===== src/rtl/link_monitor_pkg.sv =====
// Shared state encoding, widths and saturating helper for the link_monitor supervisor.
package link_monitor_pkg;

   typedef enum logic [2:0] {
      StIdle      = 3'd0,
      StInit      = 3'd1,
      StWaitAlign = 3'd2,
      StTrain     = 3'd3,
      StUp        = 3'd4
   } state_e;

   localparam int unsigned DeltaW  = 8;
   localparam int unsigned WinErrW = 16;

   function automatic logic [WinErrW-1:0] sat_add(input logic [WinErrW-1:0] a,
                                                  input logic [DeltaW-1:0]  b);
      logic [WinErrW:0] s;
      s = {1'b0, a} + {{(WinErrW + 1 - DeltaW){1'b0}}, b};
      return s[WinErrW] ? {WinErrW{1'b1}} : s[WinErrW-1:0];
   endfunction

endpackage


===== src/rtl/lm_window.sv =====
// Fixed-length error window: counts cycles while running, accumulates deltas with
// saturation and publishes the completed window's total.
module lm_window
   import link_monitor_pkg::*;
#(
   parameter int unsigned WIN_LOG2 = 10,
   parameter int unsigned ERR_TH   = 4
) (
   input  logic               clk_i,
   input  logic               rst_i,
   input  logic               run_i,
   input  logic               clr_i,
   input  logic [DeltaW-1:0]  delta_i,
   output logic [WinErrW-1:0] win_err_o,
   output logic               win_done_o,
   output logic               win_bad_o
);

   logic [WIN_LOG2-1:0] cnt_q, cnt_d;
   logic [WinErrW-1:0]  acc_q, acc_d;
   logic [WinErrW-1:0]  win_err_q, win_err_d;
   logic [WinErrW-1:0]  sum;

   always_comb begin
      sum        = sat_add(acc_q, delta_i);
      win_done_o = run_i && !clr_i && (cnt_q == {WIN_LOG2{1'b1}});
      win_bad_o  = (sum >= WinErrW'(ERR_TH));
      cnt_d      = cnt_q;
      acc_d      = acc_q;
      win_err_d  = win_err_q;
      if (clr_i) begin
         cnt_d = '0;
         acc_d = '0;
      end else if (run_i) begin
         // Counter wraps to zero after all-ones, starting the next window.
         cnt_d = cnt_q + 1'b1;
         if (win_done_o) begin
            win_err_d = sum;
            acc_d     = '0;
         end else begin
            acc_d = sum;
         end
      end
   end

   always_ff @(posedge clk_i or posedge rst_i) begin
      if (rst_i) begin
         cnt_q     <= '0;
         acc_q     <= '0;
         win_err_q <= '0;
      end else begin
         cnt_q     <= cnt_d;
         acc_q     <= acc_d;
         win_err_q <= win_err_d;
      end
   end

   assign win_err_o = win_err_q;

endmodule


===== src/rtl/link_monitor.sv =====
// Link-health supervisor: converts the link's running error counter into per-window
// statistics and runs the bring-up / retrain state machine that requests PHY re-init.
module link_monitor
   import link_monitor_pkg::*;
#(
   parameter int unsigned WIN_LOG2  = 10,
   parameter int unsigned ERR_TH    = 4,
   parameter int unsigned UP_WINS   = 4,
   parameter int unsigned DOWN_WINS = 2,
   parameter int unsigned INIT_CYC  = 64,
   parameter int unsigned TO_WINS   = 4,
   parameter int unsigned TOT_W     = 32
) (
   input  logic             CLK,
   input  logic             RST,
   input  logic             ENABLE,
   input  logic [7:0]       ERR_CNT,
   input  logic             ALIGNED,
   output logic             RETRAIN,
   output logic             LINK_UP,
   output logic             DEGRADED,
   output logic [15:0]      WIN_ERR,
   output logic [TOT_W-1:0] TOT_ERR,
   output logic [2:0]       STATE
);

   localparam int unsigned ToCyc  = TO_WINS << WIN_LOG2;
   localparam int unsigned InitW  = $clog2(INIT_CYC + 1);
   localparam int unsigned ToW    = $clog2(ToCyc + 1);
   localparam int unsigned CleanW = $clog2(UP_WINS + 1);
   localparam int unsigned BadW   = $clog2(DOWN_WINS + 1);

   logic [DeltaW-1:0] err_q, err_d, err_p_q, err_p_d, delta;
   logic              primed_q, primed_d, valid_q, valid_d;
   logic [TOT_W-1:0]  tot_q, tot_d;
   logic [TOT_W:0]    tot_sum;
   state_e            state_q, state_d;
   logic [InitW-1:0]  init_q, init_d;
   logic [ToW-1:0]    to_q, to_d;
   logic [CleanW-1:0] clean_q, clean_d;
   logic [BadW-1:0]   bad_q, bad_d;
   logic              win_run, win_done, win_bad;

   // Two-deep valid: the first post-reset sample only seeds err_p, so no bogus delta.
   always_comb begin
      err_d    = ERR_CNT;
      err_p_d  = err_q;
      primed_d = 1'b1;
      valid_d  = primed_q;
      delta    = valid_q ? DeltaW'(err_q - err_p_q) : '0;
      tot_sum  = {1'b0, tot_q} + (TOT_W + 1)'(delta);
      tot_d    = tot_sum[TOT_W] ? {TOT_W{1'b1}} : tot_sum[TOT_W-1:0];
   end

   assign win_run = (state_q == StTrain) || (state_q == StUp);

   lm_window #(
      .WIN_LOG2 (WIN_LOG2),
      .ERR_TH   (ERR_TH)
   ) u_window (
      .clk_i      (CLK),
      .rst_i      (RST),
      .run_i      (win_run),
      .clr_i      (!win_run),
      .delta_i    (delta),
      .win_err_o  (WIN_ERR),
      .win_done_o (win_done),
      .win_bad_o  (win_bad)
   );

   always_comb begin
      state_d = state_q;
      init_d  = init_q;
      to_d    = to_q;
      clean_d = clean_q;
      bad_d   = bad_q;
      if (!ENABLE) begin
         state_d = StIdle;
      end else begin
         unique case (state_q)
            StIdle: state_d = StInit;
            StInit: begin
               if (init_q == InitW'(INIT_CYC - 1)) state_d = StWaitAlign;
               else init_d = init_q + 1'b1;
            end
            StWaitAlign: begin
               if (ALIGNED) state_d = StTrain;
               else if (to_q == ToW'(ToCyc - 1)) state_d = StInit;
               else to_d = to_q + 1'b1;
            end
            StTrain: begin
               if (!ALIGNED) begin
                  state_d = StInit;
               end else if (win_done) begin
                  if (win_bad) clean_d = '0;
                  else if (clean_q + 1'b1 == CleanW'(UP_WINS)) state_d = StUp;
                  else clean_d = clean_q + 1'b1;
               end
            end
            StUp: begin
               if (!ALIGNED) begin
                  state_d = StInit;
               end else if (win_done) begin
                  if (!win_bad) bad_d = '0;
                  else if (bad_q + 1'b1 == BadW'(DOWN_WINS)) state_d = StInit;
                  else bad_d = bad_q + 1'b1;
               end
            end
            default: state_d = StIdle;
         endcase
      end
      // Every state entry starts its counters from zero.
      if (state_d != state_q) begin
         init_d  = '0;
         to_d    = '0;
         clean_d = '0;
         bad_d   = '0;
      end
   end

   always_ff @(posedge CLK or posedge RST) begin
      if (RST) begin
         err_q    <= '0;
         err_p_q  <= '0;
         primed_q <= 1'b0;
         valid_q  <= 1'b0;
         tot_q    <= '0;
         state_q  <= StIdle;
         init_q   <= '0;
         to_q     <= '0;
         clean_q  <= '0;
         bad_q    <= '0;
      end else begin
         err_q    <= err_d;
         err_p_q  <= err_p_d;
         primed_q <= primed_d;
         valid_q  <= valid_d;
         tot_q    <= tot_d;
         state_q  <= state_d;
         init_q   <= init_d;
         to_q     <= to_d;
         clean_q  <= clean_d;
         bad_q    <= bad_d;
      end
   end

   assign RETRAIN  = (state_q == StInit);
   assign LINK_UP  = (state_q == StUp);
   assign DEGRADED = (state_q == StUp) && (bad_q != '0);
   assign TOT_ERR  = tot_q;
   assign STATE    = state_q;

endmodule


===== config.mk =====
export PLATFORM = asap7
export DESIGN_NAME = link_monitor
export DESIGN_NICKNAME = d
export VERILOG_FILES = /design/src/rtl/link_monitor_pkg.sv /design/src/rtl/lm_window.sv /design/src/rtl/link_monitor.sv
export SDC_FILE = /design/constraint.sdc
export NUM_CORES = 1
export LEC_CHECK = 0
export BUFFER_PORTS_ARGS = -buffer_cell BUFx2_ASAP7_75t_R
export CORE_MARGIN = 1.2
export CORE_UTILIZATION = 35
export CORNER = BC
export CTS_BUF_LIST = BUFx2_ASAP7_75t_R
export DETAILED_ROUTE_END_ITERATION = 10
export GPL_TIMING_DRIVEN = 0
export SLEW_MARGIN = 0
export SYNTH_ARGS = -nofsm -noshare
export SYNTH_HDL_FRONTEND = slang
export SYNTH_SLANG_ARGS = --single-unit

===== constraint.sdc =====
# times in ps, capacitances in fF
create_clock -name CLK -period 590 [get_ports CLK]
set_input_delay 88.5 -clock CLK [delete_from_list [all_inputs] [get_ports CLK]]
set_output_delay 88.5 -clock CLK [all_outputs]
set_load 10 [all_outputs]

==> out/qor.yml, run 1 <==
outcome: "completed"
coreArea_um2: 303
vias: 7111
grt_pass1_vias: 6514
timing.final.crit_period_ps: 574
drcViolationCount: 0
peakVddDrop_uv: 2030
netlist_area_um2: 108
initial_core_util_pct: 35.8
timing.critical_path.slowest_cell_delay_ps: 48
synthFlopType: "DFFASRHQNx1"
drive_above_1_share_pct: 36.5
r2r-start: "err_p_q[0]"
syn_avg_cell_area_um2: 0.148
fill_cells: 1556
reg2reg_to: "to_q[7]"
setup_viol: 0
ant_nets: 0
async_flop_share_pct: 100
grt_pass1_wl_mm: 3.20
dp_hpwl_mm: 1.49
syn2layout_area_growth_pct: 15.7
rows: 64
drv_cap: 0
seq_area_frac_synth_pct: 41.9
insertion_delay_ps: 60
dieArea_um2: 400
root_buffer: "BUFx2"
drv_slew: 0
rsz0062_at_grt: "false"
min_period_over_period_pct: 97.3
die_w_um: 20.0
cp-end-kind: "register"
cts_buffer_depth: 2
drt-total-wl_mm: 1.96
io_pins: 66
crit_chain: "INVx1 > AND2x2 > FAx1 > AND2x2 > FAx1 > AND2x2 > OR4x1 > AND2x2 > AO33x2 > MAJx2 > OA211x2 > OR3x2 > AOI221x1 > AND5x1 > AND4x1 > BUFx6f > OAI21x1 > OA22x2 > OR4x1 > BUFx6f > BUFx12f > NOR2x2"
critPathArrivalTime_ps: 619
cts_tree: "built"
numPortBuffers: 64
cp_top_family: "simple AND/OR/NAND/NOR gates"
fin_skew_ps: 5.17
clk_pin_slew_ps: 26
vias_per_cell: 6.57
final_cells: 1082
wl_per_cell_um: 1.81
fin_nets: 958
grt_usage_pct: 6.07
final_area_um2: 125
first_iter_violations: 167
hold_start: "ERR_CNT[7]"
rr_worst_depth: 22
finalHoldViolations: 0
min_path_type: "input port to register"
num_antenna_cells: 0
syn_inst: 732
r2r_setup_slack_ps: 16
tightest_slew_ps: 84.3
cts.sinks: 120
crit_path_frequent_cell: "AND2x2"
critPathMaxFanout: 10
placed_area_um2: 123
crit_type: "register to register"
critPathBufInv: 4
power.density_nw_per_um2: 5780
place_congestion: 0.518
worst_path_max_delay_cell: "DFFASRHQNx1"
numPlacedInstances: 1046
cp.required_ps: 636
synth_warnings: 1
p_leak_uw: 0.0659
grt_max_degree: 58
yosysUniqueCellTypes: 48
relSlewSlack_pct: 73.7
hold_buffers: 0
die_h_um: 20.0
startpoint_type: "register"
fmax_ghz: 1.74
cts_buffers: 17
ys_ff_latch: 120
htreeDepth: 4
worstHoldPathCells: 1
grt_overflow_total: 0
dr.pass1.iters: 3
holdPathEnd: "err_p_d[7]"
-- how the worst max path moves through the flow --
| stage | start | slack (ps) | depth (start not counted) | endpoint |
|---|---|---|---|---|
| after global routing | err_p_q[0] | 2 | 22 | to_q[7] |
| after CTS | err_p_q[0] | 12 | 22 | to_q[6] |
| after detailed placement | err_p_q[0] | -10 | 22 | to_q[9] |
| final | err_p_q[0] | 16 | 22 | to_q[7] |
| after global placement | err_p_q[0] | -11 | 22 | to_q[7] |
| after floorplan | err_p_q[0] | 28 | 22 | clean_q[0] |
-- synth_stat cells (2+ instances only) --
master       number  area, um^2
OR4x1            15        1.53
MAJx2            11        1.44
AOI21x1          13        1.52
NAND2x2           8        1.17
OA22x2            3       0.437
INVx2             2       0.117
OR2x2            28        2.45
AO31x2            4       0.933
DFFASRHQNx1     120        45.5
INVx1            89        3.89
BUFx6f            4       0.583
XNOR2x2          41        6.58
BUFx12f           3       0.787
AND3x1           18        1.57
NOR2x2           20        2.92
AO21x1           46        4.02
AO211x2           4       0.933
OR5x1             5       0.583
OA31x2            5        1.09
XOR2x2            7        1.12
AO32x1            2       0.233
OA21x2           32        3.27
AO22x1            4       0.525
AOI211x1          6        1.05
NAND2x1          51        4.46
AND5x1            2       0.233
BUFx2            13       0.948
FAx1              5        1.02
AND2x2           44        3.85
AND4x1            9       0.919
OA211x2           5       0.583
NOR2x1           22        1.92
OR3x2             3       0.306
NOR3x1            7        1.12
AOI221x1          2       0.408
OAI21x1          23        2.68
AO221x1           7        1.02
OR3x1            39        3.41
-- routing by layer --
metal | track usage [%] | routed length (um) | vias up
M7 | 0 | 0 | -
M6 | 0 | 0 | 0
M5 | 1.70 | 53 | 0
M4 | 1.68 | 108 | 65
M3 | 12.3 | 985 | 256
M2 | 13.9 | 811 | 4035
M1 | - | - | 2755
-- power breakdown --
group	internal [uW]	total, uW	leakage, uW	switching, uW
sequential	226	251	0.0126	25.3
clock	56.7	175	0.00141	118
combinational	126	299	0.0519	173
-- logic make-up (layout without fill, tap and decap cells) --
group / after synthesis / in the layout / share of synthesized area, %
AO/OA/AOI/OAI: 161 / 161 / 18.0
XOR/XNOR: 49 / 49 / 7.26
adder cells (fa/ha/maj): 16 / 16 / 2.27
buffers and inverters: 112 / 214 / 5.91
flip-flops: 120 / 120 / 41.9
other: 1 / 121 / 0.0403
AND/OR/NAND/NOR: 273 / 273 / 24.6
-- through the flow --
step	total power (uW)	utilization (%)	TNS, ps	hold slack [ps]	worst slack (ps)
final	725	41.4	0	24.7	16.0
after global routing	756	41.4	0	16.9	1.97
after detailed placement	558	40.5	-170	31.1	-9.53
after floorplan	515	-	0	30.8	28.1
after global placement	555	40.3	-195	31.3	-11.1
after CTS	732	41.3	0	21.4	12.2
-- registers in the layout, summed over array words and instances, names as in the netlist --
register,cells
TOT_ERR,32
u_window.acc_q,16
u_window.win_err_o,16
to_q,13
u_window.cnt_q,10
err_p_d,8
err_p_q,8
init_q,7
STATE,3
clean_q,3
bad_q,2
primed_q,1
valid_q,1
-- timing repair --
action	CTS	global route
setup endpoints to repair	20	20
setup buffers	1	3
cloned	0	0
resized for setup	0	1
pin swaps	1	3
-- layout make-up --
cell class	count	area, um^2	area share (%)
flip-flops and latches	120	45.5	36.3
multi-input cells	499	56.6	45.1
repair buffers	70	5.66	4.51
clock buffers	22	1.60	1.28
tie cells	121	5.29	4.22
well taps	128	3.73	2.97
clock inverters	10	0.700	0.558
plain buffers	20	2.32	1.85
inverters	92	4.13	3.29
-- placed cells by master (no fill, tap or decap), types with 32 or more instances in the layout --
cell	instances
BUFx2	99
OA21x2	32
TIEHIx1	121
AO21x1	46
INVx1	88
NAND2x1	51
XNOR2x2	41
DFFASRHQNx1	120
OR3x1	39
AND2x2	44
Power figures use the tool's default switching activity.
==> inputs of run 2 (changes only) <==
==> constraint.sdc (replaced) <==
# times in ps, capacitances in fF
create_clock -name CLK -period 510 [get_ports CLK]
set_input_delay 76.5 -clock CLK [delete_from_list [all_inputs] [get_ports CLK]]
set_output_delay 76.5 -clock CLK [all_outputs]
set_load 10 [all_outputs]
==> out/qor.yml, run 2 (synthesis results as in run 1) <==
outcome: "finished, violations left"
violations: "negative setup slack"
drive_above_1_share_pct: 38.8
insertion_delay_ps: 59
layout_commonest_cell: "TIEHIx1"
finalHoldViolations: 0
io_pins: 66
dp_slack_ps: -84.5
startpoint_type: "register"
fmax_ghz: 1.83
drt-total-wl_mm: 2.00
fill_cells: 1551
p_int_uw: 486
num_antenna_cells: 0
initial_core_util_pct: 35.8
rows: 64
numPortBuffers: 64
vias_per_cell: 6.53
dp_hpwl_mm: 1.52
clk_pin_slew_ps: 25
cts_tree: "built"
min_period_over_period_pct: 107
power.share.combinational_pct: 42.5
switching_share_pct: 43.2
syn2layout_area_growth_pct: 18.6
grt_pass1_wl_mm: 3.23
die_w_um: 20.0
dr.pass1.iters: 4
relSlewSlack_pct: 73.8
wl_per_cell_um: 1.81
critPathMaxFanout: 6
min_path_type: "input port to register"
multi_input_area_um2: 56.8
critPathArrivalTime_ps: 588
fin_skew_ps: 5.24
drcViolationCount: 0
setup_viol: 25
grt_pass1_vias: 6705
cts_buffer_depth: 2
grt_usage_pct: 6.15
clkPwrFrac_pct: 23.5
cts.sinks: 120
coreArea_um2: 303
crit_type: "register to register"
drv_cap: 0
dieArea_um2: 400
cp.required_ps: 553
place_congestion: 0.521
grt_max_degree: 59
p_leak_uw: 0.0705
tns_ps: -815
root_buffer: "BUFx2"
die_h_um: 20.0
peakVddDrop_uv: 2090
rsz0062_at_grt: "true"
cp-end-kind: "register"
final_cell_mix: "121 x TIEHIx1, 120 x DFFASRHQNx1, 98 x BUFx2"
drv_slew: 0
first_iter_violations: 162
holdWs_ps: 14.1
timing.final.crit_period_ps: 545
largest_register_ffs: 32
power_switching_uw: 370
vias: 7234
ant_nets: 0
cts_buffers: 17
final-seq-area_um2: 45.5
fin_nets: 983
htreeDepth: 4
tightest_slew_ps: 83.7
power.density_nw_per_um2: 6640
grt_overflow_total: 0
seqPwrFrac_pct: 34.0
worst_slack_ps: -35.0
power_uw: 855
==> run 2: cell types whose count changed in the layout (fill, tap and decap cells not counted), sizes merged <==
cell  previous run  this run
BUF            112       137
==> run 2: power groups by stage <==
stage	clock, uW	combinational [uW]	sequential, uW
2_1_floorplan	0	300	295
3_3_place_gp	0	343	299
3_5_place_dp	0	347	298
4_1_cts	206	357	291
5_1_grt	218	379	294
6_report	201	363	291
==> run 2: layer usage <==
metal  wire [um]  vias to the layer above  global-route usage [%]  part of all wire [%]
M7             0                        -                       0                     0
M6             0                        0                       0                     0
M5            54                        0                    1.74                   2.7
M4           120                       51                    1.55                   6.0
M3          1020                      286                    12.4                    51
M2           810                     4092                    14.3                    40
M1             -                     2805                       -                     -
==> run 2: final timing paths <==
check | start | to | slack [ps] | depth (start not counted)
min in group asynchronous | RST | TOT_ERR[24] | 24 | 2
min | ERR_CNT[7] | err_p_d[7] | 14 | 1
min reg2reg | primed_q | valid_q | 29 | 1
max in group asynchronous | RST | u_window.acc_q[7] | 393 | 4
max reg2reg | err_p_q[0] | init_q[0] | -35 | 22
max | err_p_q[0] | init_q[0] | -35 | 22
==> run 2: area by class of cell <==
| cell class | instances | area share [%] |
|---|---|---|
| clock inverter | 10 | 0.532 |
| inverter | 92 | 3.21 |
| buffer | 20 | 1.84 |
| sequential | 120 | 35.3 |
| tie | 121 | 4.11 |
| clock buffer | 22 | 1.25 |
| tap | 128 | 2.90 |
| multi-input combinational | 499 | 44.1 |
| timing repair buffer | 95 | 6.73 |
==> run 2: per-stage QoR <==
stage,area [um^2],utilization [%],cells
after floorplan,114,-,852
after global placement,122,40.3,1044
after detailed placement,123,40.5,1046
after CTS,127,42.0,1096
after global routing,129,42.4,1107
final,129,42.4,1107
==> run 2: critical path, stage by stage (launching register included) <==
cell         delay, ps
DFFASRHQNx1         48
INVx1               11
AND2x2              20
FAx1                37
AND2x2              21
FAx1                16
AND2x2              22
OR4x1               33
AND2x2              18
AO33x2              30
MAJx2               23
OA211x2             24
OR3x2               32
AOI221x1            12
AND5x1              29
AND4x1              29
BUFx6f              16
OAI21x1              8
OA22x2              19
OR4x1               28
BUFx6f              18
BUFx12f             18
NOR2x2               7
==> run 2: timing repair <==
action                     4_1_cts  5_1_grt
gates resized for setup         13       11
setup buffers                   16       10
cloned                           2        1
setup endpoints to repair       47       47
hold buffers                     0        0
pin swaps                       11       14
==> inputs of run 3 (changes only) <==
--- a/config.mk
+++ b/config.mk
@@ -12,6 +12,7 @@
 export CTS_BUF_LIST = BUFx2_ASAP7_75t_R
 export DETAILED_ROUTE_END_ITERATION = 10
 export GPL_TIMING_DRIVEN = 0
+export RECOVER_POWER = 50
 export SLEW_MARGIN = 0
 export SYNTH_ARGS = -nofsm -noshare
 export SYNTH_HDL_FRONTEND = slang
==> out/qor.yml, run 3 (synthesis results as in run 1) <==
htreeDepth: 4
fmax_ghz: 1.84
startpoint_type: "register"
min_period_over_period_pct: 107
setup_viol: 25
holdPathEnd: "err_p_d[7]"
grt_overflow_total: 0
finalHoldViolations: 0
violations: "negative setup slack"
insertion_delay_ps: 59
final_cell_mix: "121 x TIEHIx1, 120 x DFFASRHQNx1, 100 x BUFx2"
layout_commonest_cell: "TIEHIx1"
drv_cap: 0
crit_type: "register to register"
hold_buffers: 0
critPathMaxFanout: 6
tightest_slew_ps: 187
die_w_um: 20.0
cp.required_ps: 553
drive_above_1_share_pct: 38.7
first_iter_violations: 140
dp_hpwl_mm: 1.52
fill_cells: 1554
fin_skew_ps: 5.28
final_area_um2: 128
tns_ps: -802
timing.final.crit_period_ps: 544
grt_pass1_vias: 6705
wl_per_cell_um: 1.81
worstHoldPathCells: 1
p_leak_uw: 0.0699
numPortBuffers: 64
largest_register_ffs: 32
clk_pin_slew_ps: 25
drcViolationCount: 0
rsz0062_at_grt: "true"
num_antenna_cells: 0
worst_slack_ps: -34.5
rr_worst_depth: 22
r2r-start: "err_p_q[0]"
fin_nets: 983
coreArea_um2: 303
relSlewSlack_pct: 41.6
cts_tree: "built"
grt_max_degree: 59
power.density_nw_per_um2: 6660
root_buffer: "BUFx2"
cts_buffers: 17
ant_nets: 0
dieArea_um2: 400
rows: 64
place_congestion: 0.521
critPathArrivalTime_ps: 588
die_h_um: 20.0
cts.sinks: 120
reg2reg_to: "init_q[0]"
outcome: "finished, violations left"
grt_usage_pct: 6.15
cp-end-kind: "register"
hold_start: "ERR_CNT[7]"
grt_pass1_wl_mm: 3.23
peakVddDrop_uv: 2090
syn2layout_area_growth_pct: 18.2
drt-total-wl_mm: 2.01
vias: 7220
min_path_type: "input port to register"
initial_core_util_pct: 35.8
cts_buffer_depth: 2
dr.pass1.iters: 3
io_pins: 66
r2r_setup_slack_ps: -34
vias_per_cell: 6.52
drv_slew: 0
placed_area_um2: 123
==> run 3: per-layer routing <==
layer | routed length (um) | GRT usage [%]
M7 | 0 | 0
M6 | 0 | 0
M5 | 54 | 1.74
M4 | 119 | 1.55
M3 | 1020 | 12.4
M2 | 813 | 14.3
==> run 3: what timing repair did <==
| action | 4_1_cts | 5_1_grt |
|---|---|---|
| setup buffers | 16 | 10 |
| resized for setup | 13 | 11 |
| pin swaps | 11 | 14 |
| cloned | 2 | 1 |
| endpoints found under the setup margin | 47 | 47 |
==> run 3: layout make-up <==
cell class,count,area (um^2),share of cell area (%)
sequential,120,45.5,35.5
clock inverter,10,0.685,0.535
buffer,20,2.36,1.84
multi-input combinational,499,56.8,44.3
inverter,92,4.10,3.20
tap,128,3.73,2.91
tie,121,5.29,4.13
clock buffer,22,1.60,1.25
timing repair buffer,95,8.16,6.37
==> run 3: metrics by stage <==
step	cells	setup WS, ps	power (uW)	util, %	hold WS [ps]
after detailed placement	1046	-84.5	645	40.5	31.4
after global routing	1107	-52.9	889	42.3	7.00
after global placement	1044	-87.0	642	40.3	31.1
after CTS	1096	-33.8	854	42.0	10.0
final	1107	-34.5	853	42.3	13.9
after floorplan	852	-47.3	595	-	30.8
==> run 3: critical path, stage by stage, from the launching register on <==
cell	delay, ps
DFFASRHQNx1	48
INVx1	12
AND2x2	20
FAx1	37
AND2x2	21
FAx1	16
AND2x2	22
OR4x1	33
AND2x2	18
AO33x2	30
MAJx2	23
OA211x2	24
OR3x2	32
AOI221x1	12
AND5x1	29
AND4x1	29
BUFx6f	16
OAI21x1	8
OA22x2	19
OR4x1	29
BUFx6f	18
BUFx12f	18
NOR2x2	7
==> run 3: worst max-delay path by stage <==
| stage | start | end | slack, ps | depth (start not counted) |
|---|---|---|---|---|
| floorplan | err_p_q[0] | clean_q[0] | -47 | 22 |
| global placement | err_p_q[0] | to_q[7] | -87 | 22 |
| detailed placement | err_p_q[0] | to_q[10] | -85 | 22 |
| CTS | err_p_q[0] | init_q[0] | -34 | 22 |
| global route | err_p_q[0] | to_q[10] | -53 | 22 |
| finish | err_p_q[0] | init_q[0] | -34 | 22 |
==> run 3: report_power, final <==
group	switching (uW)	leakage, uW	internal [uW]	total [uW]
Clock	136	0.00140	64.8	201
Combinational	204	0.0559	158	362
Sequential	29.7	0.0126	261	291
